[config.mk]
export PLATFORM = asap7
export DESIGN_NAME = gated_window_integrator
export DESIGN_NICKNAME = d
export VERILOG_FILES = /design/src/rtl/gated_window_integrator.sv
export SDC_FILE = /design/constraint.sdc
export NUM_CORES = 1
export LEC_CHECK = 0
export ABC_AREA = 1
export BUFFER_PORTS_ARGS = -buffer_cell BUFx4_ASAP7_75t_R
export CAP_MARGIN = 0
export CORE_MARGIN = 2
export CORE_UTILIZATION = 60
export CORNER = TC
export DETAILED_ROUTE_END_ITERATION = 8
export PLACE_DENSITY = 0.89
export RECOVER_POWER = 100
export SLEW_MARGIN = 30
export SYNTH_ARGS = -nofsm -noshare
export SYNTH_HDL_FRONTEND = slang
export SYNTH_SLANG_ARGS = --single-unit
[constraint.sdc]
# times in ps, capacitances in fF
create_clock -name clk -period 420 [get_ports clk]
set_input_delay 21 -clock clk [delete_from_list [all_inputs] [get_ports clk]]
set_output_delay 21 -clock clk [all_outputs]
set_load 0.5 [all_outputs]
[src/rtl/gated_window_integrator.sv]
// ---------------------------------------------------------------------------
// gated_window_integrator
//
// Integrates a programmable window of signed ADC samples after each accepted
// trigger. A trigger is accepted on its rising edge when the interleaver gate
// (output_en) is high, the block is idle and the requested window is non-empty.
// After `delay` cycles the block sums `win_len` consecutive samples and offers
// the result over a valid/ready handshake.
//
// Ports:
//   clk          system clock, rising edge
//   rst_n        asynchronous active-low reset
//   trigger      trigger strobe (level; only the rising edge matters)
//   output_en    gate from the interleaver, synchronous to clk
//   delay        cycles from acceptance to first summed sample (latched)
//   win_len      number of samples summed (latched)
//   adc_data     signed ADC sample
//   sum_data     signed window sum, stable while sum_valid is high
//   sum_valid    result available
//   sum_ready    consumer accepts the result
//   busy         high while in DELAY or INTEG
//   overrun      sticky: a finished result was dropped
//   clr_overrun  synchronous clear of overrun (a simultaneous set wins)
//   trig_missed  one-cycle pulse when a trigger edge is ignored
// ---------------------------------------------------------------------------
module gated_window_integrator #(
    parameter int DATA_W  = 14,
    parameter int DELAY_W = 8,
    parameter int WIN_W   = 8,
    parameter int SUM_W   = DATA_W + WIN_W
) (
    input  logic                     clk,
    input  logic                     rst_n,
    input  logic                     trigger,
    input  logic                     output_en,
    input  logic [DELAY_W-1:0]       delay,
    input  logic [WIN_W-1:0]         win_len,
    input  logic signed [DATA_W-1:0] adc_data,
    output logic signed [SUM_W-1:0]  sum_data,
    output logic                     sum_valid,
    input  logic                     sum_ready,
    output logic                     busy,
    output logic                     overrun,
    input  logic                     clr_overrun,
    output logic                     trig_missed
);

    // One counter serves both the delay and the window phase.
    localparam int CNT_W = (DELAY_W > WIN_W) ? DELAY_W : WIN_W;

    typedef enum logic [1:0] {
        IDLE  = 2'd0,
        DELAY = 2'd1,
        INTEG = 2'd2
    } state_t;

    state_t                   state;
    logic                     trig_d;
    logic [CNT_W-1:0]         cnt;
    logic [WIN_W-1:0]         win_q;
    logic signed [SUM_W-1:0]  acc;

    logic                     trig_edge;
    logic signed [SUM_W-1:0]  adc_ext;
    logic signed [SUM_W-1:0]  sum_next;
    logic                     done;
    logic                     transfer;

    assign trig_edge = trigger & ~trig_d;
    // Size cast of a signed operand sign-extends to the accumulator width.
    assign adc_ext   = SUM_W'(adc_data);
    assign sum_next  = acc + adc_ext;
    // Last sample of the window is being taken this cycle.
    assign done      = (state == INTEG) && (cnt == CNT_W'(1));
    assign transfer  = sum_valid & sum_ready;

    // NOTE: all state uses non-blocking assignments so every register samples
    // the pre-edge values, independent of statement order inside the block.
    always_ff @(posedge clk or negedge rst_n) begin
        if (!rst_n) begin
            state       <= IDLE;
            trig_d      <= 1'b0;
            cnt         <= '0;
            win_q       <= '0;
            acc         <= '0;
            sum_data    <= '0;
            sum_valid   <= 1'b0;
            busy        <= 1'b0;
            overrun     <= 1'b0;
            trig_missed <= 1'b0;
        end else begin
            trig_d      <= trigger;
            trig_missed <= 1'b0;

            case (state)
                IDLE: begin
                    // Gated-off edges are silently ignored (normal case).
                    if (trig_edge && output_en) begin
                        if (win_len == '0) begin
                            trig_missed <= 1'b1;
                        end else begin
                            win_q <= win_len;
                            acc   <= '0;
                            busy  <= 1'b1;
                            if (delay == '0) begin
                                state <= INTEG;
                                cnt   <= CNT_W'(win_len);
                            end else begin
                                state <= DELAY;
                                cnt   <= CNT_W'(delay);
                            end
                        end
                    end
                end

                DELAY: begin
                    if (trig_edge) trig_missed <= 1'b1;
                    // cnt==1 on the last delay cycle; the next cycle samples.
                    if (cnt == CNT_W'(1)) begin
                        state <= INTEG;
                        cnt   <= CNT_W'(win_q);
                    end else begin
                        cnt <= cnt - 1'b1;
                    end
                end

                INTEG: begin
                    if (trig_edge) trig_missed <= 1'b1;
                    acc <= sum_next;
                    if (cnt == CNT_W'(1)) begin
                        state <= IDLE;
                        busy  <= 1'b0;
                    end else begin
                        cnt <= cnt - 1'b1;
                    end
                end

                default: begin
                    state <= IDLE;
                    busy  <= 1'b0;
                end
            endcase

            // Output register: a completion may reload it only when the slot
            // is empty or is being emptied by a transfer on this same cycle.
            if (done && (!sum_valid || sum_ready)) begin
                sum_data  <= sum_next;
                sum_valid <= 1'b1;
            end else if (transfer) begin
                sum_valid <= 1'b0;
            end

            // Set has priority over clear.
            if (done && sum_valid && !sum_ready) begin
                overrun <= 1'b1;
            end else if (clr_overrun) begin
                overrun <= 1'b0;
            end
        end
    end

endmodule

[asap7_excerpts/config.mk]
# Excerpt of asap7/config.mk
# The design's config.mk overrides what is set with ?=.
export DONT_USE_CELLS          = *x1p*_ASAP7* *xp*_ASAP7*
export DONT_USE_CELLS          += SDF* ICG*
export PLACE_DENSITY ?= 0.60
export MIN_ROUTING_LAYER       ?= M2
export MIN_CLK_ROUTING_LAYER   ?= M4
export MAX_ROUTING_LAYER       ?= M7
[asap7_excerpts/tech.lef]
# Excerpt of asap7/lef/asap7_tech_1x_201209.lef
LAYER M2
  TYPE ROUTING ;
  DIRECTION HORIZONTAL ;
  WIDTH 0.018 ;
  PITCH 0.045 0.036 ;
END M2
LAYER M3
  TYPE ROUTING ;
  DIRECTION VERTICAL ;
  PITCH 0.036 ;
  WIDTH 0.018 ;
END M3
LAYER M4
  TYPE ROUTING ;
  DIRECTION HORIZONTAL ;
  PITCH 0.048 ;
  WIDTH 0.024 ;
END M4
LAYER M5
  TYPE ROUTING ;
  DIRECTION VERTICAL ;
  PITCH 0.048 ;
  WIDTH 0.024 ;
END M5
LAYER M6
  TYPE ROUTING ;
  DIRECTION HORIZONTAL ;
  PITCH 0.064 ;
  WIDTH 0.032 ;
END M6
LAYER M7
  TYPE ROUTING ;
  DIRECTION VERTICAL ;
  PITCH 0.064 ;
  WIDTH 0.032 ;
  TYPE ROUTING ;
  DIRECTION VERTICAL ;
END M7
# Excerpt of asap7/lef/asap7sc7p5t_28_R_1x_220121a.lef
SITE asap7sc7p5t
  CLASS CORE ;
  SIZE 0.054 BY 0.270 ;
END asap7sc7p5t
[asap7_excerpts/setRC.tcl]
# Excerpt of asap7/setRC.tcl
# kohm/um and fF/um, for estimates until the routed wires are extracted.
set_layer_rc -layer M2 -resistance 4.62311E-02 -capacitance 1.84542E-01
set_layer_rc -layer M3 -resistance 3.63251E-02 -capacitance 1.53955E-01
set_layer_rc -layer M4 -resistance 2.03083E-02 -capacitance 1.89434E-01
set_layer_rc -layer M5 -resistance 1.93005E-02 -capacitance 1.71593E-01
set_layer_rc -layer M6 -resistance 1.18619E-02 -capacitance 1.76146E-01
set_layer_rc -layer M7 -resistance 1.25311E-02 -capacitance 1.47030E-01
set_wire_rc -signal -resistance 3.23151E-02 -capacitance 1.73323E-01
set_wire_rc -clock -resistance 5.13971E-02 -capacitance 1.44549E-01
[asap7_excerpts/cells.lib]
/* Excerpt of the cell library that the flow read, with its values unchanged. Cells: for some kinds
   of gate, the type with the most instances after synthesis of the first run. It also covers part
   of the worst setup path after layout of the first run. Some of that path's arcs have their delay
   table, with only the index points near the path's slews and loads. Of an arc's conditions, only
   those that set its delay on the path are kept. All files have the units and conditions of the
   first. Other cells, attributes and tables are omitted. */
/* asap7/lib/NLDM/asap7sc7p5t_AO_RVT_TT_nldm_211120.lib.gz */
library (asap7sc7p5t_AO_RVT_TT_nldm_211120) {
  delay_model : table_lookup;
  capacitive_load_unit (1,ff);
  leakage_power_unit : "1pW";
  time_unit : "1ps";
  voltage_unit : "1V";
  input_threshold_pct_fall : 50;
  input_threshold_pct_rise : 50;
  nom_temperature : 25;
  nom_voltage : 0.7;
  output_threshold_pct_fall : 50;
  output_threshold_pct_rise : 50;
  slew_lower_threshold_pct_fall : 10;
  slew_lower_threshold_pct_rise : 10;
  slew_upper_threshold_pct_fall : 90;
  slew_upper_threshold_pct_rise : 90;
  operating_conditions (PVT_0P7V_25C) {
    process : 1;
    temperature : 25;
    voltage : 0.7;
  }
  lu_table_template (delay_template_7x7_x1) {
    variable_1 : input_net_transition;
    variable_2 : total_output_net_capacitance;
  }
  cell (AO21x1_ASAP7_75t_R) {
    area : 0.08748;
    pin (Y) {
      direction : output;
      function : "(A1 * A2) + (B)";
      timing () {
        related_pin : "A1";
        timing_sense : positive_unate;
        timing_type : combinational;
        cell_fall (delay_template_7x7_x1) {
          index_1 ("20, 40, 80, 160");
          index_2 ("1.44, 2.88");
          values ( \
            "27.4572, 32.7291", \
            "33.0527, 38.3962", \
            "40.6912, 46.1233", \
            "51.4268, 57.055" \
          );
        }
      }
    }
    pin (A1) {
      direction : input;
      capacitance : 0.556025;
      rise_capacitance : 0.556025;
      fall_capacitance : 0.547479;
    }
    pin (A2) {
      direction : input;
      capacitance : 0.57002;
      rise_capacitance : 0.57002;
      fall_capacitance : 0.56961;
    }
    pin (B) {
      direction : input;
      capacitance : 0.570737;
      rise_capacitance : 0.56451;
      fall_capacitance : 0.570737;
    }
  }
}
/* asap7/lib/NLDM/asap7sc7p5t_INVBUF_RVT_TT_nldm_220122.lib.gz */
library (asap7sc7p5t_INVBUF_RVT_TT_nldm_211120) {
  lu_table_template (delay_template_7x7_x1) {
    variable_1 : input_net_transition;
    variable_2 : total_output_net_capacitance;
  }
  cell (BUFx2_ASAP7_75t_R) {
    area : 0.0729;
    pin (Y) {
      direction : output;
      function : "A";
      timing () {
        related_pin : "A";
        timing_sense : positive_unate;
        timing_type : combinational;
        cell_rise (delay_template_7x7_x1) {
          index_1 ("20, 40");
          index_2 ("5.76, 11.52");
          values ( \
            "31.5351, 43.0399", \
            "37.1229, 48.6769" \
          );
        }
      }
    }
    pin (A) {
      direction : input;
      capacitance : 0.534279;
      rise_capacitance : 0.534279;
      fall_capacitance : 0.53423;
    }
  }
  cell (INVx1_ASAP7_75t_R) {
    area : 0.04374;
    leakage_power () {
      value : 51.1588;
    }
    pin (Y) {
      direction : output;
      function : "!A";
      timing () {
        related_pin : "A";
        timing_sense : negative_unate;
        timing_type : combinational;
        cell_fall (delay_template_7x7_x1) {
          index_1 ("40, 80");
          index_2 ("5.76, 11.52, 23.04");
          values ( \
            "35.049, 53.655, 90.7296", \
            "47.1425, 68.0362, 105.158" \
          );
        }
      }
    }
    pin (A) {
      direction : input;
      capacitance : 0.619928;
      rise_capacitance : 0.619928;
      fall_capacitance : 0.619647;
    }
  }
}
/* asap7/lib/NLDM/asap7sc7p5t_OA_RVT_TT_nldm_211120.lib.gz */
library (asap7sc7p5t_OA_RVT_TT_nldm_211120) {
  lu_table_template (delay_template_7x7_x1) {
    variable_1 : input_net_transition;
    variable_2 : total_output_net_capacitance;
  }
  cell (OAI21x1_ASAP7_75t_R) {
    area : 0.11664;
    pin (Y) {
      direction : output;
      function : "(!A1 * !A2) + (!B)";
      timing () {
        related_pin : "B";
        timing_sense : negative_unate;
        timing_type : combinational;
        when : "(!A1 * A2)";
        cell_fall (delay_template_7x7_x1) {
          index_1 ("10, 20, 40");
          index_2 ("2.88, 5.76, 11.52");
          values ( \
            "16.1018, 24.424, 40.7615", \
            "19.373, 27.5656, 44.0847", \
            "25.0625, 34.3845, 50.7779" \
          );
        }
      }
    }
    pin (A1) {
      direction : input;
      capacitance : 1.1124;
      rise_capacitance : 1.1124;
      fall_capacitance : 1.09705;
    }
    pin (A2) {
      direction : input;
      capacitance : 0.952497;
      rise_capacitance : 0.952497;
      fall_capacitance : 0.952422;
    }
    pin (B) {
      direction : input;
      capacitance : 1.25069;
      rise_capacitance : 1.24855;
      fall_capacitance : 1.25069;
    }
  }
}
/* asap7/lib/NLDM/asap7sc7p5t_SEQ_RVT_TT_nldm_220123.lib */
library (asap7sc7p5t_SEQ_RVT_TT_nldm_220123) {
  lu_table_template (delay_template_7x7) {
    variable_1 : input_net_transition;
    variable_2 : total_output_net_capacitance;
  }
  cell (DFFASRHQNx1_ASAP7_75t_R) {
    area : 0.37908;
    leakage_power () {
      value : 288.555;
    }
    pin (QN) {
      direction : output;
      function : "IQN";
      timing () {
        related_pin : "CLK";
        timing_sense : non_unate;
        timing_type : rising_edge;
        cell_rise (delay_template_7x7) {
          index_1 ("10, 20, 40");
          index_2 ("0.72, 1.44, 2.88");
          values ( \
            "53.0107, 58.1956, 66.7304", \
            "56.3661, 61.5683, 70.0939", \
            "61.9452, 67.1315, 75.668" \
          );
        }
      }
    }
    pin (CLK) {
      direction : input;
      capacitance : 0.462899;
      rise_capacitance : 0.462899;
      fall_capacitance : 0.461096;
    }
    pin (D) {
      direction : input;
      capacitance : 0.561679;
      rise_capacitance : 0.561679;
      fall_capacitance : 0.558755;
    }
    pin (RESETN) {
      direction : input;
      capacitance : 0.73979;
      rise_capacitance : 0.73979;
      fall_capacitance : 0.737324;
    }
    pin (SETN) {
      direction : input;
      capacitance : 1.07945;
      rise_capacitance : 1.07724;
      fall_capacitance : 1.07945;
    }
    ff (IQN,IQNN) {
      clear : "!SETN";
      clocked_on : "CLK";
      next_state : "!D";
      preset : "!RESETN";
    }
  }
}
/* asap7/lib/NLDM/asap7sc7p5t_SIMPLE_RVT_TT_nldm_211120.lib.gz */
library (asap7sc7p5t_SIMPLE_RVT_TT_nldm_211120) {
  lu_table_template (delay_template_7x7_x1) {
    variable_1 : input_net_transition;
    variable_2 : total_output_net_capacitance;
  }
  cell (AND2x2_ASAP7_75t_R) {
    area : 0.08748;
    pin (Y) {
      direction : output;
      function : "(A * B)";
      timing () {
        related_pin : "A";
        timing_sense : positive_unate;
        timing_type : combinational;
        cell_rise (delay_template_7x7_x1) {
          index_1 ("40, 80, 160");
          index_2 ("1.44, 2.88");
          values ( \
            "27.0086, 30.6699", \
            "32.5151, 36.3332", \
            "39.8193, 43.8073" \
          );
        }
      }
    }
    pin (A) {
      direction : input;
      capacitance : 0.483326;
      rise_capacitance : 0.483326;
      fall_capacitance : 0.470103;
    }
    pin (B) {
      direction : input;
      capacitance : 0.526322;
      rise_capacitance : 0.526025;
      fall_capacitance : 0.526322;
    }
  }
  cell (NAND2x1_ASAP7_75t_R) {
    area : 0.08748;
    leakage_power () {
      value : 91.2355;
    }
    pin (Y) {
      direction : output;
      function : "(!A) + (!B)";
      timing () {
        related_pin : "A";
        timing_sense : negative_unate;
        timing_type : combinational;
        cell_rise (delay_template_7x7_x1) {
          index_1 ("40, 80, 160");
          index_2 ("5.76, 11.52");
          values ( \
            "43.7216, 66.2966", \
            "58.3469, 81.6269", \
            "80.4883, 110.823" \
          );
        }
      }
    }
    pin (A) {
      direction : input;
      capacitance : 0.990183;
      rise_capacitance : 0.990183;
      fall_capacitance : 0.953971;
    }
    pin (B) {
      direction : input;
      capacitance : 0.990331;
      rise_capacitance : 0.988843;
      fall_capacitance : 0.990331;
    }
  }
  cell (NOR2x1_ASAP7_75t_R) {
    area : 0.08748;
    leakage_power () {
      value : 82.0628;
    }
    pin (Y) {
      direction : output;
      function : "(!A * !B)";
    }
    pin (A) {
      direction : input;
      capacitance : 1.00136;
      rise_capacitance : 0.963743;
      fall_capacitance : 1.00136;
    }
    pin (B) {
      direction : input;
      capacitance : 1.01718;
      rise_capacitance : 1.01718;
      fall_capacitance : 1.01471;
    }
  }
}
* Word level (Yosys, flattened, before mapping)
Index checks and enable logic that the tools add are counted.
Storage, ports and cells: logic and storage cells 73, output and inout bits 26, bits in registers 67, input bits 36
Cells by class: add/subtract/negate cells 2, muxes and demuxes 27, reductions and logical operators 21, bitwise operators 5, equal/unequal tests 8
Operator list (number):
- 2-to-1 mux 22 bit | 2
- one-hot mux 22 bit (2 select lines) | 1
- 2-to-1 mux 8 bit | 5
- one-hot mux 8 bit (3 select lines) | 1
- adder 22 x 14 -> 22 bit | 1
- logical NOT 8 bit | 2
- AND reduction 4 bit | 3
- 2-to-1 mux 1 bit | 10
- 2-to-1 mux 2 bit | 5
- == test 8 x 1 -> 1 bit, second input constant | 1
- inequality test 2 bit, second input constant | 4
- subtractor 8 x 1 -> 8 bit, second input constant | 1
- one-hot mux 2 bit (3 select lines) | 1
- AND reduction 3 bit | 2
- nonzero test 2 bit | 3
- logical AND 1 bit | 5
- inverter 1 bit | 3
- one-hot mux 1 bit (3 select lines) | 1
- nonzero test 3 bit | 1
- AND 1 bit | 2
- == test 2 x 1 -> 1 bit, second input constant | 1
- == test 2 bit, second input constant | 1
- logical NOT 1 bit | 2
- logical NOT 2 bit | 1
- 4 further kinds | 4

* Longest topological paths before layout
Gate-level depths: netlist of the first run.
depth after elaboration 5, depth in mapped cells 11, mapped depth without buffers 11

* Least setup slack after synthesis of the first run
No wires, ideal clock.
kind register -> register, start point register acc[1], end point register acc[14], stages on the path, launching flop included 11, path slack 112.0 ps, library setup time 28.3 ps, arrival 279.7 ps, buffers on the path 0, clock period less this slack 308.0 ps, required time 391.7 ps, cell sequence DFFASRHQNx1 INVx1 FAx1 INVx1 NAND3x1 AOI21x1 OAI21x1 INVx1 OAI21x1 NAND2x1 OAI21x1
On the way: word-level cells in the longest chain between the ends 2
RTL lines:
- start: declaration | RTL line 61 | logic signed [SUM_W-1:0] acc;
- start signal: assignment | RTL line 129 | acc <= sum_next;
- adder 22 x 14 -> 22 bit | RTL line 72 | assign sum_next = acc + adc_ext;
- one-hot mux 22 bit (2 select lines) | RTL line 95 | case (state)
No other way between the ends. A chain may end at the register's enable or synchronous reset.

* Worst setup path in the final report of the first run
start point register state[0], end point register cnt[2]
On the way: word-level cells in the longest chain between the ends 3, elaborated cells on any way between the ends 9, classes of those cells eq/ne: 5; mux: 1; reduce/logical: 3
RTL lines:
- start: declaration | RTL line 57 | state_t state;
- start signal: assignment | RTL line 81 | state <= IDLE;
- start signal: assignment | RTL line 106 | state <= INTEG;
- start signal: assignment | RTL line 109 | state <= DELAY;
- == test 2 bit (tied with other cells) | RTL line 95
- inequality test 2 bit (no source line) / nonzero test 3 bit (equally long branches)
- AND reduction 4 bit (no source line)
- end signal: assignment | RTL line 107 | cnt <= CNT_W'(win_len);
- end signal: assignment | RTL line 110 | cnt <= CNT_W'(delay);
- end signal: assignment | RTL line 121 | cnt <= CNT_W'(win_q);
- end: declaration | RTL line 59 | logic [CNT_W-1:0] cnt;
Parallel ways exist; a longest one is shown, timed or not.

* Use of the excerpt's cells after synthesis of the first run
Cells by type:
- INVx1 | number 84, total area 3.674 um^2
- DFFASRHQNx1 | number 67, total area 25.398 um^2
- NOR2x1 | number 58, total area 5.074 um^2
- NAND2x1 | number 55, total area 4.811 um^2
- AO21x1 | number 45, total area 3.937 um^2
- OAI21x1 | number 39, total area 4.549 um^2
- AND2x2 | number 16, total area 1.400 um^2
- BUFx2 | number 6, total area 0.437 um^2
- other types (29) | number 182, total area 23.299 um^2
- all cells | number 552, total area 72.579 um^2

* Slew, load and delay along the final worst setup path of the first run
Loads are pin plus wire capacitance. Wire resistance can move a delay away from a plain table lookup.
Launch: kind register -> register, clock arrival at the launching flip-flop 62.6 ps
Arcs:
- DFFASRHQNx1 | arc CLK->QN, transitions rise->rise, wire delay to the input 0.0 ps, input transition 22.8 ps, load capacitance 1.89 fF, arc delay 64.9 ps, arrival at the output 127.5 ps
- BUFx2 | arc A->Y, transitions rise->rise, wire delay to the input 0.1 ps, input transition 30.8 ps, load capacitance 9.81 fF, arc delay 42.2 ps, arrival at the output 169.8 ps
- AND2x2 | arc A->Y, transitions rise->rise, wire delay to the input 0.6 ps, input transition 48.7 ps, load capacitance 2.86 fF, arc delay 31.7 ps, arrival at the output 202.1 ps
- OAI21x1 | arc B->Y, transitions rise->fall, wire delay to the input 0.5 ps, input transition 19.0 ps, load capacitance 8.66 fF, arc delay 35.2 ps, arrival at the output 237.8 ps
- NAND2x1 | arc A->Y, transitions fall->rise, wire delay to the input 0.5 ps, input transition 61.3 ps, load capacitance 6.86 fF, arc delay 55.3 ps, arrival at the output 293.6 ps
- INVx1 | arc A->Y, transitions rise->fall, wire delay to the input 1.5 ps, input transition 75.8 ps, load capacitance 9.40 fF, arc delay 58.4 ps, arrival at the output 353.5 ps
- AO21x1 | arc A1->Y, transitions fall->fall, wire delay to the input 0.5 ps, input transition 80.0 ps, load capacitance 2.11 fF, arc delay 43.1 ps, arrival at the output 397.0 ps
- NAND2x2 | arc A->Y, transitions fall->rise, wire delay to the input 0.3 ps, input transition 20.9 ps, load capacitance 0.66 fF, arc delay 14.2 ps, arrival at the output 411.5 ps
End of the path: arrival 411.6 ps, required time 465.4 ps, path slack 53.9 ps

==> flow_metrics.env, run 1 <==
export IMPL_grt_ovfl_total=0
export IMPL_cpPeakStageDelay_ps=65
export IMPL_ir_worst_vdd_mv=6.69
export IMPL_dp_hpwl_um=1210
export IMPL_nNetsFinal=737
export IMPL_grt_use_total=0.0813
export IMPL_syn_inst=552
export IMPL_postRouteAntennaNets=0
export IMPL_clock_latency_ps=63
export IMPL_timing_final_hold_violations=0
export IMPL_fp_dieArea_um2=225
export IMPL_period_minus_slack_ps=366
export IMPL_vias_per_cell=6.71
export IMPL_area_growth_pct=18.7
export IMPL_syn_area_um2=72.6
export IMPL_clockBufferDepth=2
export IMPL_crit_path_top_delay_cell="DFFASRHQNx1"
export IMPL_final_util=0.731
export IMPL_rows=40
export IMPL_drt_iter0_markers=123
export IMPL_drc_errors=0
export IMPL_grt_pass1_wl_um=2450
export IMPL_synthArstFlopShare=1.00
export IMPL_fp_coreArea_um2=118
export IMPL_outcome="completed"
export IMPL_power_leakage_uw=0.0627
export IMPL_crit_chain="BUFx2 > AND2x2 > OAI21x1 > NAND2x1 > INVx1 > AO21x1 > NAND2x2"
export IMPL_setup_tns_final_ps=0
export IMPL_worstSetupPathType="flip-flop to flip-flop"
export IMPL_min_path_type="input port to flip-flop"
export IMPL_crit_path_end_kind="flip-flop"
export IMPL_pin_count=62
export IMPL_critPathTopFamily="simple AND/OR/NAND/NOR gates"
export IMPL_grt_max_degree=68
export IMPL_post_cts_setup_buffers=0
export IMPL_place_inst=752
export IMPL_final_max_slew_viol_count=0
export IMPL_min_period_over_period=0.872
export IMPL_via_count=5266
export IMPL_clk_pin_slew_ps=23
export IMPL_relSlewSlack=0.0527
export IMPL_synth_seq_cells=67
export IMPL_root_buffer="BUFx4"
export IMPL_critPathLaunchType="flip-flop"
export IMPL_ys_seq_area_frac=0.350
export IMPL_dr_pass1_iters=4
export IMPL_synth_ff_type="DFFASRHQNx1"
export IMPL_power_density_nw_per_um2=13900
export IMPL_max_freq_mhz=2730
export IMPL_n_antenna_cell=0
export IMPL_stdcell_count=785
export IMPL_die_w_um=15.0
export IMPL_finClkSkew_ps=3.54
export IMPL_cap_violations=0
export IMPL_fp_dieH_um=15.0
export IMPL_arrival_ps=412
export IMPL_crit_buf_inv=2
export IMPL_cts_buffers_inserted=9
export IMPL_crit_required_ps=465
export IMPL_syn_avg_cell_area_um2=0.131
export IMPL_numPortBuffers=61
export IMPL_totalWireLength_um=1510
export IMPL_htree_levels=3
export IMPL_worst_pin_slew_ps=303
export IMPL_start_util=0.616
export IMPL_cts_tree="done"
export IMPL_cp_max_fo=13
export IMPL_ys_types=37
export IMPL_clock_sinks=67
export IMPL_grt_setup_unrepaired="false"
export IMPL_wl_per_cell_um=1.92
export IMPL_ys_warn_count=1
export IMPL_globalplace_congestion=0.584
export IMPL_setup_violations=0
export IMPL_grt_pass1_vias=5107
export IMPL_drive_above_1_share=0.267
## metrics by stage
| stage | setup slack, ps | hold slack [ps] | total power, uW | area (um^2) |
|---|---|---|---|---|
| floorplan | 112 | -0.163 | 943 | 75.5 |
| global placement | 101 | 35.3 | 1050 | 83.4 |
| detailed placement | 95.4 | 35.6 | 1060 | 83.4 |
| CTS | 96.7 | 1.11 | 1200 | 86.3 |
| global route | 42.9 | 0.554 | 1240 | 86.1 |
| finish | 53.9 | 4.28 | 1190 | 86.1 |
## state kept, by name, summed over array words and instances (netlist names)
name / cells
busy: 1
state: 2
sum_data: 22
win_q: 8
trig_missed: 1
cnt: 8
overrun: 1
acc: 22
trig_d: 1
sum_valid: 1
## cell families after synthesis
family          synth area share
simple gates               0.222
compound gates             0.258
buf+inv                   0.0677
flops                      0.350
xor+xnor                  0.0972
fa+ha+maj                0.00462
other cells             0.000603
## worst min-delay path: stages
cell    delay (ps)
BUFx2           15
BUFx4           25
OA21x2          23
## path summary, 6_finish.rpt
path	from	end	slack, ps	cells after the start
worst min-delay path	win_len[3]	win_q[3]$_DFFE_PN0P_	4	3
worst max register to register	state[0]$_DFFE_PN0P_	cnt[2]$_DFFE_PN0P_	54	7
max in group asynchronous	rst_n	sum_data[13]$_DFFE_PN0P_	310	3
worst max-delay path	state[0]$_DFFE_PN0P_	cnt[2]$_DFFE_PN0P_	54	7
min in group asynchronous	rst_n	sum_data[8]$_DFFE_PN0P_	47	3
worst min register to register	sum_data[10]$_DFFE_PN0P_	sum_data[10]$_DFFE_PN0P_	57	1
## routing by layer
layer  GRT usage  routed length [um]
M7             0                   0
M6             0                   0
M5        0.0220                  53
M4        0.0242                 148
M3         0.186                 833
M2         0.159                 471
## where the power goes
| part | total, uW | leakage, uW | switching [uW] | internal [uW] |
|---|---|---|---|---|
| registers | 326 | 0.0107 | 65.4 | 261 |
| logic | 733 | 0.0498 | 412 | 321 |
| clock network | 136 | 0.00211 | 73.7 | 61.9 |
| total | 1190 | 0.0627 | 551 | 643 |
## synthesized netlist by cell type, types with 2 or more instances
| cell type | n | area, um^2 |
|---|---|---|
| AO21x1 | 45 | 3.94 |
| XNOR2x2 | 14 | 2.25 |
| OR4x1 | 5 | 0.510 |
| AOI22x1 | 2 | 0.292 |
| OR3x1 | 4 | 0.350 |
| AND2x4 | 4 | 0.583 |
| OAI21x1 | 39 | 4.55 |
| OA21x2 | 13 | 1.33 |
| NAND2x1 | 55 | 4.81 |
| AO32x1 | 6 | 0.700 |
| INVx2 | 5 | 0.292 |
| BUFx2 | 6 | 0.437 |
| OAI22x1 | 14 | 2.04 |
| NOR2x2 | 5 | 0.729 |
| NAND3x1 | 5 | 0.802 |
| XOR2x2 | 30 | 4.81 |
| AOI21x1 | 45 | 5.25 |
| NOR2x1 | 58 | 5.07 |
| DFFASRHQNx1 | 67 | 25.4 |
| BUFx3 | 2 | 0.175 |
| INVx1 | 84 | 3.67 |
| AND3x1 | 12 | 1.05 |
| NAND2x2 | 3 | 0.437 |
| AND2x2 | 16 | 1.40 |
## repair_timing
action	4_1_cts	5_1_grt
endpoints found under the hold margin	79	4
hold buffers	15	2
gates resized for setup	0	0
## layout by cell type, fill, tap and decap left out, types with 6 or more instances in the layout
master	synthesis	routed
DFFASRHQNx1	67	67
AOI21x1	45	45
XNOR2x2	14	14
OAI22x1	14	14
OAI21x1	39	39
NOR2x1	58	58
AND3x1	12	12
AO21x1	45	45
XOR2x2	30	30
BUFx2	6	19
TIEHIx1	1	67
AO32x1	6	6
BUFx4	0	69
OA21x2	13	13
NAND2x1	55	57
AND2x2	16	16
INVx1	84	87
## area by class of cell
class / instances / area (um^2)
tie cells: 67 / 2.93
repair buffers: 80 / 7.60
multi-input cells: 384 / 42.1
clock buffers: 11 / 1.30
well taps: 80 / 2.33
flip-flops and latches: 67 / 25.4
inverters: 91 / 4.04
fillers: 604 / 31.7
clock inverters: 5 / 0.423
(Power assumes the default switching activity.)
==> run 2, diff against run 1 <==
--- a/config.mk
+++ b/config.mk
@@ -9,12 +9,14 @@
 export BUFFER_PORTS_ARGS = -buffer_cell BUFx4_ASAP7_75t_R
 export CAP_MARGIN = 0
 export CORE_MARGIN = 2
-export CORE_UTILIZATION = 60
+export CORE_UTILIZATION = 61
 export CORNER = TC
+export CTS_BUF_LIST = BUFx2_ASAP7_75t_R
 export DETAILED_ROUTE_END_ITERATION = 8
-export PLACE_DENSITY = 0.89
+export PLACE_DENSITY = 0.9
 export RECOVER_POWER = 100
 export SLEW_MARGIN = 30
 export SYNTH_ARGS = -nofsm -noshare
 export SYNTH_HDL_FRONTEND = slang
 export SYNTH_SLANG_ARGS = --single-unit
+export TNS_END_PERCENT = 10
==> run 2 against run 1 <==
Compared with the run above: count of clock-buffer cells in the layout unchanged; global-route usage up 0.33 points; first-iteration DRC count fell by 31%; cell count grew 1.4%; largest cell class unchanged.
==> flow_metrics.env, run 2 (synthesis results as in run 1) <==
export IMPL_r2r_start="state[0]$_DFFE_PN0P_"
export IMPL_min_period_over_period=0.874
export IMPL_crit_chain="BUFx2 > AND2x2 > OAI21x1 > NAND2x1 > INVx1 > AO21x1 > NAND2x2"
export IMPL_fp_dieArea_um2=222
export IMPL_grt_ovfl_total=0
export IMPL_via_count=5347
export IMPL_layout_setup_ws_ps=52.9
export IMPL_multi_input_area_um2=42.0
export IMPL_post_cts_setup_buffers=0
export IMPL_drt_iter0_markers=85
export IMPL_dp_hpwl_um=1210
export IMPL_grt_use_total=0.0847
export IMPL_power_leakage_uw=0.0625
export IMPL_setup_tns_final_ps=0
export IMPL_n_antenna_cell=0
export IMPL_root_buffer="BUFx2"
export IMPL_hold_depth=4
export IMPL_critPathLaunchType="flip-flop"
export IMPL_arrival_ps=415
export IMPL_max_freq_mhz=2720
export IMPL_crit_buf_inv=2
export IMPL_final_common_cell="INVx1"
export IMPL_cts_buffers_inserted=9
export IMPL_pin_count=62
export IMPL_worstSetupPathType="flip-flop to flip-flop"
export IMPL_power_density_nw_per_um2=13400
export IMPL_rows=39
export IMPL_finalPower_uw=1160
export IMPL_outcome="completed"
export IMPL_path_depth=7
export IMPL_clockBufferDepth=2
export IMPL_cts_tree="done"
export IMPL_top_regs="acc (22), sum_data (22)"
export IMPL_wl_per_cell_um=1.92
export IMPL_cp_max_fo=13
export IMPL_ir_worst_vdd_mv=6.41
export IMPL_period_minus_slack_ps=367
export IMPL_clock_sinks=67
export IMPL_setup_violations=0
export IMPL_grt_max_degree=66
export IMPL_vias_per_cell=6.72
export IMPL_totalWireLength_um=1530
export IMPL_dpl_worst_slack_ps=93.4
export IMPL_crit_path_top_delay_cell="DFFASRHQNx1"
export IMPL_crit_required_ps=467
export IMPL_r2r_end="cnt[2]$_DFFE_PN0P_"
export IMPL_worst_pin_slew_ps=310
export IMPL_area_growth_pct=19.0
export IMPL_worstSetupStartpoint="state[0]$_DFFE_PN0P_"
export IMPL_drc_errors=0
export IMPL_crit_path_end_kind="flip-flop"
export IMPL_hp_start="output_en"
export IMPL_nNetsFinal=750
export IMPL_grt_pass1_vias=5237
export IMPL_cap_violations=0
export IMPL_start_util=0.635
export IMPL_postRouteAntennaNets=0
export IMPL_die_w_um=14.9
export IMPL_critPathTopFamily="simple AND/OR/NAND/NOR gates"
export IMPL_grt_setup_unrepaired="false"
export IMPL_final_cell_mix="INVx1 (87), DFFASRHQNx1 (67), TIEHIx1 (67)"
export IMPL_timing_final_hold_violations=0
export IMPL_endpoint="cnt[2]$_DFFE_PN0P_"
export IMPL_globalplace_congestion=0.569
export IMPL_rrSetupSlack_ps=53
export IMPL_seqCellArea_um2=25.4
export IMPL_fillCellCount=576
export IMPL_fp_coreArea_um2=114
export IMPL_min_path_type="input port to flip-flop"
export IMPL_dr_pass1_iters=4
export IMPL_numPortBuffers=61
export IMPL_drive_above_1_share=0.280
export IMPL_final_max_slew_viol_count=0
export IMPL_relSlewSlack=0.0300
export IMPL_htree_levels=3
export IMPL_r2r_cells=7
export IMPL_grt_pass1_wl_um=2530
export IMPL_clock_latency_ps=65
export IMPL_fp_dieH_um=14.9
export IMPL_finClkSkew_ps=5.65
export IMPL_cpPeakStageDelay_ps=68
export IMPL_clk_pin_slew_ps=35
## run 2: worst reg2reg max path: stages (launching register included)
cell and delay (ps):
DFFASRHQNx1 68, BUFx2 42, AND2x2 33, OAI21x1 35, NAND2x1 56, INVx1 58
AO21x1 43, NAND2x2 15
## run 2: how the worst min path moves through the flow
stage / to / slack (ps)
2_1_floorplan: acc[0]$_DFFE_PN0P_ / -0.2
3_3_place_gp: trig_d$_DFF_PN0_ / 35
3_5_place_dp: trig_d$_DFF_PN0_ / 35
4_1_cts: cnt[1]$_DFFE_PN0P_ / 0.3
5_1_grt: trig_missed$_DFF_PN0_ / 5
6_report: trig_missed$_DFF_PN0_ / 11
## run 2: area by class of cell
cell class                      count  share of cell area
Clock buffer                       11             0.00928
Clock inverter                      5             0.00422
Inverter                           91              0.0467
Multi-Input combinational cell    384               0.487
Sequential cell                    67               0.294
Tap cell                           78              0.0263
Tie cell                           67              0.0339
Timing Repair Buffer               93              0.0989
## run 2: timing repair
action | 4_1_cts | 5_1_grt
hold buffers | 28 | 2
gates resized for setup | 0 | 0
hold endpoints to repair | 80 | 2
## run 2: per-layer routing
metal,GRT usage,up-vias,routed length (um),share of wire
M4,0.0266,56,128,0.084
M1,-,2045,-,-
M7,0,-,0,0
M6,0,0,0,0
M3,0.194,306,848,0.56
M5,0.0254,2,59,0.039
M2,0.163,2938,489,0.32
## run 2: power by group
group | total [uW] | internal (uW) | switching (uW) | leakage (uW)
clock network | 101 | 30.7 | 70.0 | 0.00113
logic | 733 | 321 | 412 | 0.0507
registers | 325 | 260 | 64.9 | 0.0107
## run 2: per-stage QoR
step | util | hold WS [ps] | instance area [um^2] | cells
after floorplan | - | -0.163 | 75.5 | 618
after global placement | 0.730 | 35.0 | 83.4 | 750
after detailed placement | 0.730 | 35.2 | 83.4 | 750
after CTS | 0.758 | 0.337 | 86.6 | 794
after global routing | 0.756 | 5.11 | 86.4 | 796
final | 0.756 | 11.3 | 86.4 | 796
==> run 3, diff against run 2 <==
--- a/config.mk
+++ b/config.mk
@@ -9,12 +9,13 @@
 export BUFFER_PORTS_ARGS = -buffer_cell BUFx4_ASAP7_75t_R
 export CAP_MARGIN = 0
 export CORE_MARGIN = 2
-export CORE_UTILIZATION = 61
+export CORE_UTILIZATION = 25
 export CORNER = TC
 export CTS_BUF_LIST = BUFx2_ASAP7_75t_R
 export DETAILED_ROUTE_END_ITERATION = 8
-export PLACE_DENSITY = 0.9
+export PLACE_DENSITY = 0.49
 export RECOVER_POWER = 100
+export REMOVE_ABC_BUFFERS = 1
 export SLEW_MARGIN = 30
 export SYNTH_ARGS = -nofsm -noshare
 export SYNTH_HDL_FRONTEND = slang
==> run 3 against run 2 <==
Compared with the run above: register-to-register slack better by 4 ps; worst setup slack better by 4.5 ps; combinational power about the same; maximum frequency grew 1.2%; critical path depth is 1 lower; total power about the same; largest cell class unchanged.
==> flow_metrics.env, run 3 (synthesis results as in run 1) <==
export IMPL_crit_required_ps=467
export IMPL_power_leakage_uw=0.0630
export IMPL_grt_pass1_wl_um=2610
export IMPL_critPathLaunchType="flip-flop"
export IMPL_top_regs="acc (22), sum_data (22)"
export IMPL_grt_max_degree=42
export IMPL_totalWireLength_um=1680
export IMPL_fillCellCount=1399
export IMPL_period_minus_slack_ps=363
export IMPL_relSlewSlack=0.295
export IMPL_n_antenna_cell=0
export IMPL_cap_violations=0
export IMPL_final_common_cell="INVx1"
export IMPL_numPortBuffers=61
export IMPL_vias_per_cell=6.05
export IMPL_final_max_slew_viol_count=0
export IMPL_place_area_um2=84.7
export IMPL_clockBufferDepth=2
export IMPL_wl_per_cell_um=2.00
export IMPL_final_cell_mix="INVx1 (85), DFFASRHQNx1 (67), TIEHIx1 (67)"
export IMPL_ir_worst_vdd_mv=2.20
export IMPL_area_growth_pct=21.3
export IMPL_setup_tns_final_ps=0
export IMPL_crit_chain="BUFx2 > AND2x2 > OAI21x1 > NAND2x1 > INVx1 > OAI22x1"
export IMPL_outcome="completed"
export IMPL_arrival_ps=410
export IMPL_root_buffer="BUFx2"
export IMPL_power_density_nw_per_um2=13200
export IMPL_postRouteAntennaNets=0
export IMPL_worstSetupPathType="flip-flop to flip-flop"
export IMPL_crit_path_top_delay_cell="INVx1"
export IMPL_cts_tree="done"
export IMPL_grt_use_total=0.0475
export IMPL_drc_errors=0
export IMPL_cp_max_fo=13
export IMPL_max_freq_mhz=2760
export IMPL_drt_iter0_markers=65
export IMPL_postCtsResizedCells=0
export IMPL_start_util=0.256
export IMPL_nNetsFinal=752
export IMPL_min_path_type="input port to flip-flop"
export IMPL_grt_ovfl_total=0
export IMPL_dp_hpwl_um=1310
export IMPL_via_count=5099
export IMPL_fp_dieH_um=21.0
export IMPL_grt_setup_unrepaired="false"
export IMPL_die_w_um=21.0
export IMPL_clk_pin_slew_ps=40
export IMPL_dr_pass1_iters=3
export IMPL_fin_area_um2=88.1
export IMPL_fp_coreArea_um2=284
export IMPL_cts_buffers_inserted=9
export IMPL_cpPeakStageDelay_ps=69
export IMPL_rows=62
export IMPL_globalplace_congestion=0.546
export IMPL_clock_latency_ps=69
export IMPL_setup_violations=0
export IMPL_htree_levels=3
export IMPL_fp_dieArea_um2=443
export IMPL_stdcell_count=843
export IMPL_pin_count=62
export IMPL_worst_pin_slew_ps=226
export IMPL_drive_above_1_share=0.284
export IMPL_finClkSkew_ps=7.20
export IMPL_min_period_over_period=0.863
export IMPL_grt_pass1_vias=4840
export IMPL_crit_path_end_kind="flip-flop"
export IMPL_clock_sinks=67
export IMPL_place_inst=796
export IMPL_timing_final_hold_violations=0
## run 3: timing repair
item,in CTS,in global routing
setup buffers,0,0
hold buffers,31,1
endpoints found under the hold margin,81,1
## run 3: path summary, 6_finish.rpt
check	slack, ps	end	depth (start not counted)	from
setup / recovery	57	acc[13]$_DFFE_PN0P_	6	state[0]$_DFFE_PN0P_
hold / removal	9	cnt[2]$_DFFE_PN0P_	5	delay[2]
setup reg to reg	57	acc[13]$_DFFE_PN0P_	6	state[0]$_DFFE_PN0P_
hold reg to reg	55	sum_data[10]$_DFFE_PN0P_	1	sum_data[10]$_DFFE_PN0P_
max in group asynchronous	269	sum_data[6]$_DFFE_PN0P_	5	rst_n
min in group asynchronous	31	sum_data[18]$_DFFE_PN0P_	4	rst_n
## run 3: worst max-delay path, delay by kind of cell, from the launching register on
family                 cells  cell delay (ps)
and+or+nand+nor            2               84
buffers and inverters      2              112
AOI/OAI and AO/OA          2               70
DFF                        1               69
## run 3: layout make-up
cell class | instances | area (um^2) | share of cell area
Multi-Input combinational cell | 384 | 42.1 | 0.478
Sequential cell | 67 | 25.4 | 0.288
Timing Repair Buffer | 95 | 8.69 | 0.0987
Inverter | 91 | 4.14 | 0.0470
Tap cell | 124 | 3.62 | 0.0411
Tie cell | 67 | 2.93 | 0.0333
Clock buffer | 9 | 0.656 | 0.00745
Clock inverter | 6 | 0.525 | 0.00596
## run 3: layer usage
layer	vias up	GRT usage	routed length, um	share of wire
M3	170	0.0937	794	0.47
M7	-	0	0	0
M4	31	0.0183	111	0.066
M1	2048	-	-	-
M5	0	0.00963	43	0.026
M2	2850	0.109	734	0.44
M6	0	0	0	0
## run 3: report_power, final
group	internal [uW]	total [uW]	switching, uW
Combinational	324	732	408
Sequential	259	322	62.6
Clock	28.6	106	77.0
Total	612	1160	548
## run 3: through the flow
stage          hold slack (ps)  setup WS [ps]  utilization  power (uW)
5_1_grt                  0.124           36.3        0.310        1220
4_1_cts                   1.92           87.7        0.311        1180
3_3_place_gp              35.2           95.0        0.298        1070
6_report                  8.61           57.3        0.310        1160
3_5_place_dp              35.3           92.6        0.298        1070
2_1_floorplan           -0.163           24.7            -         939
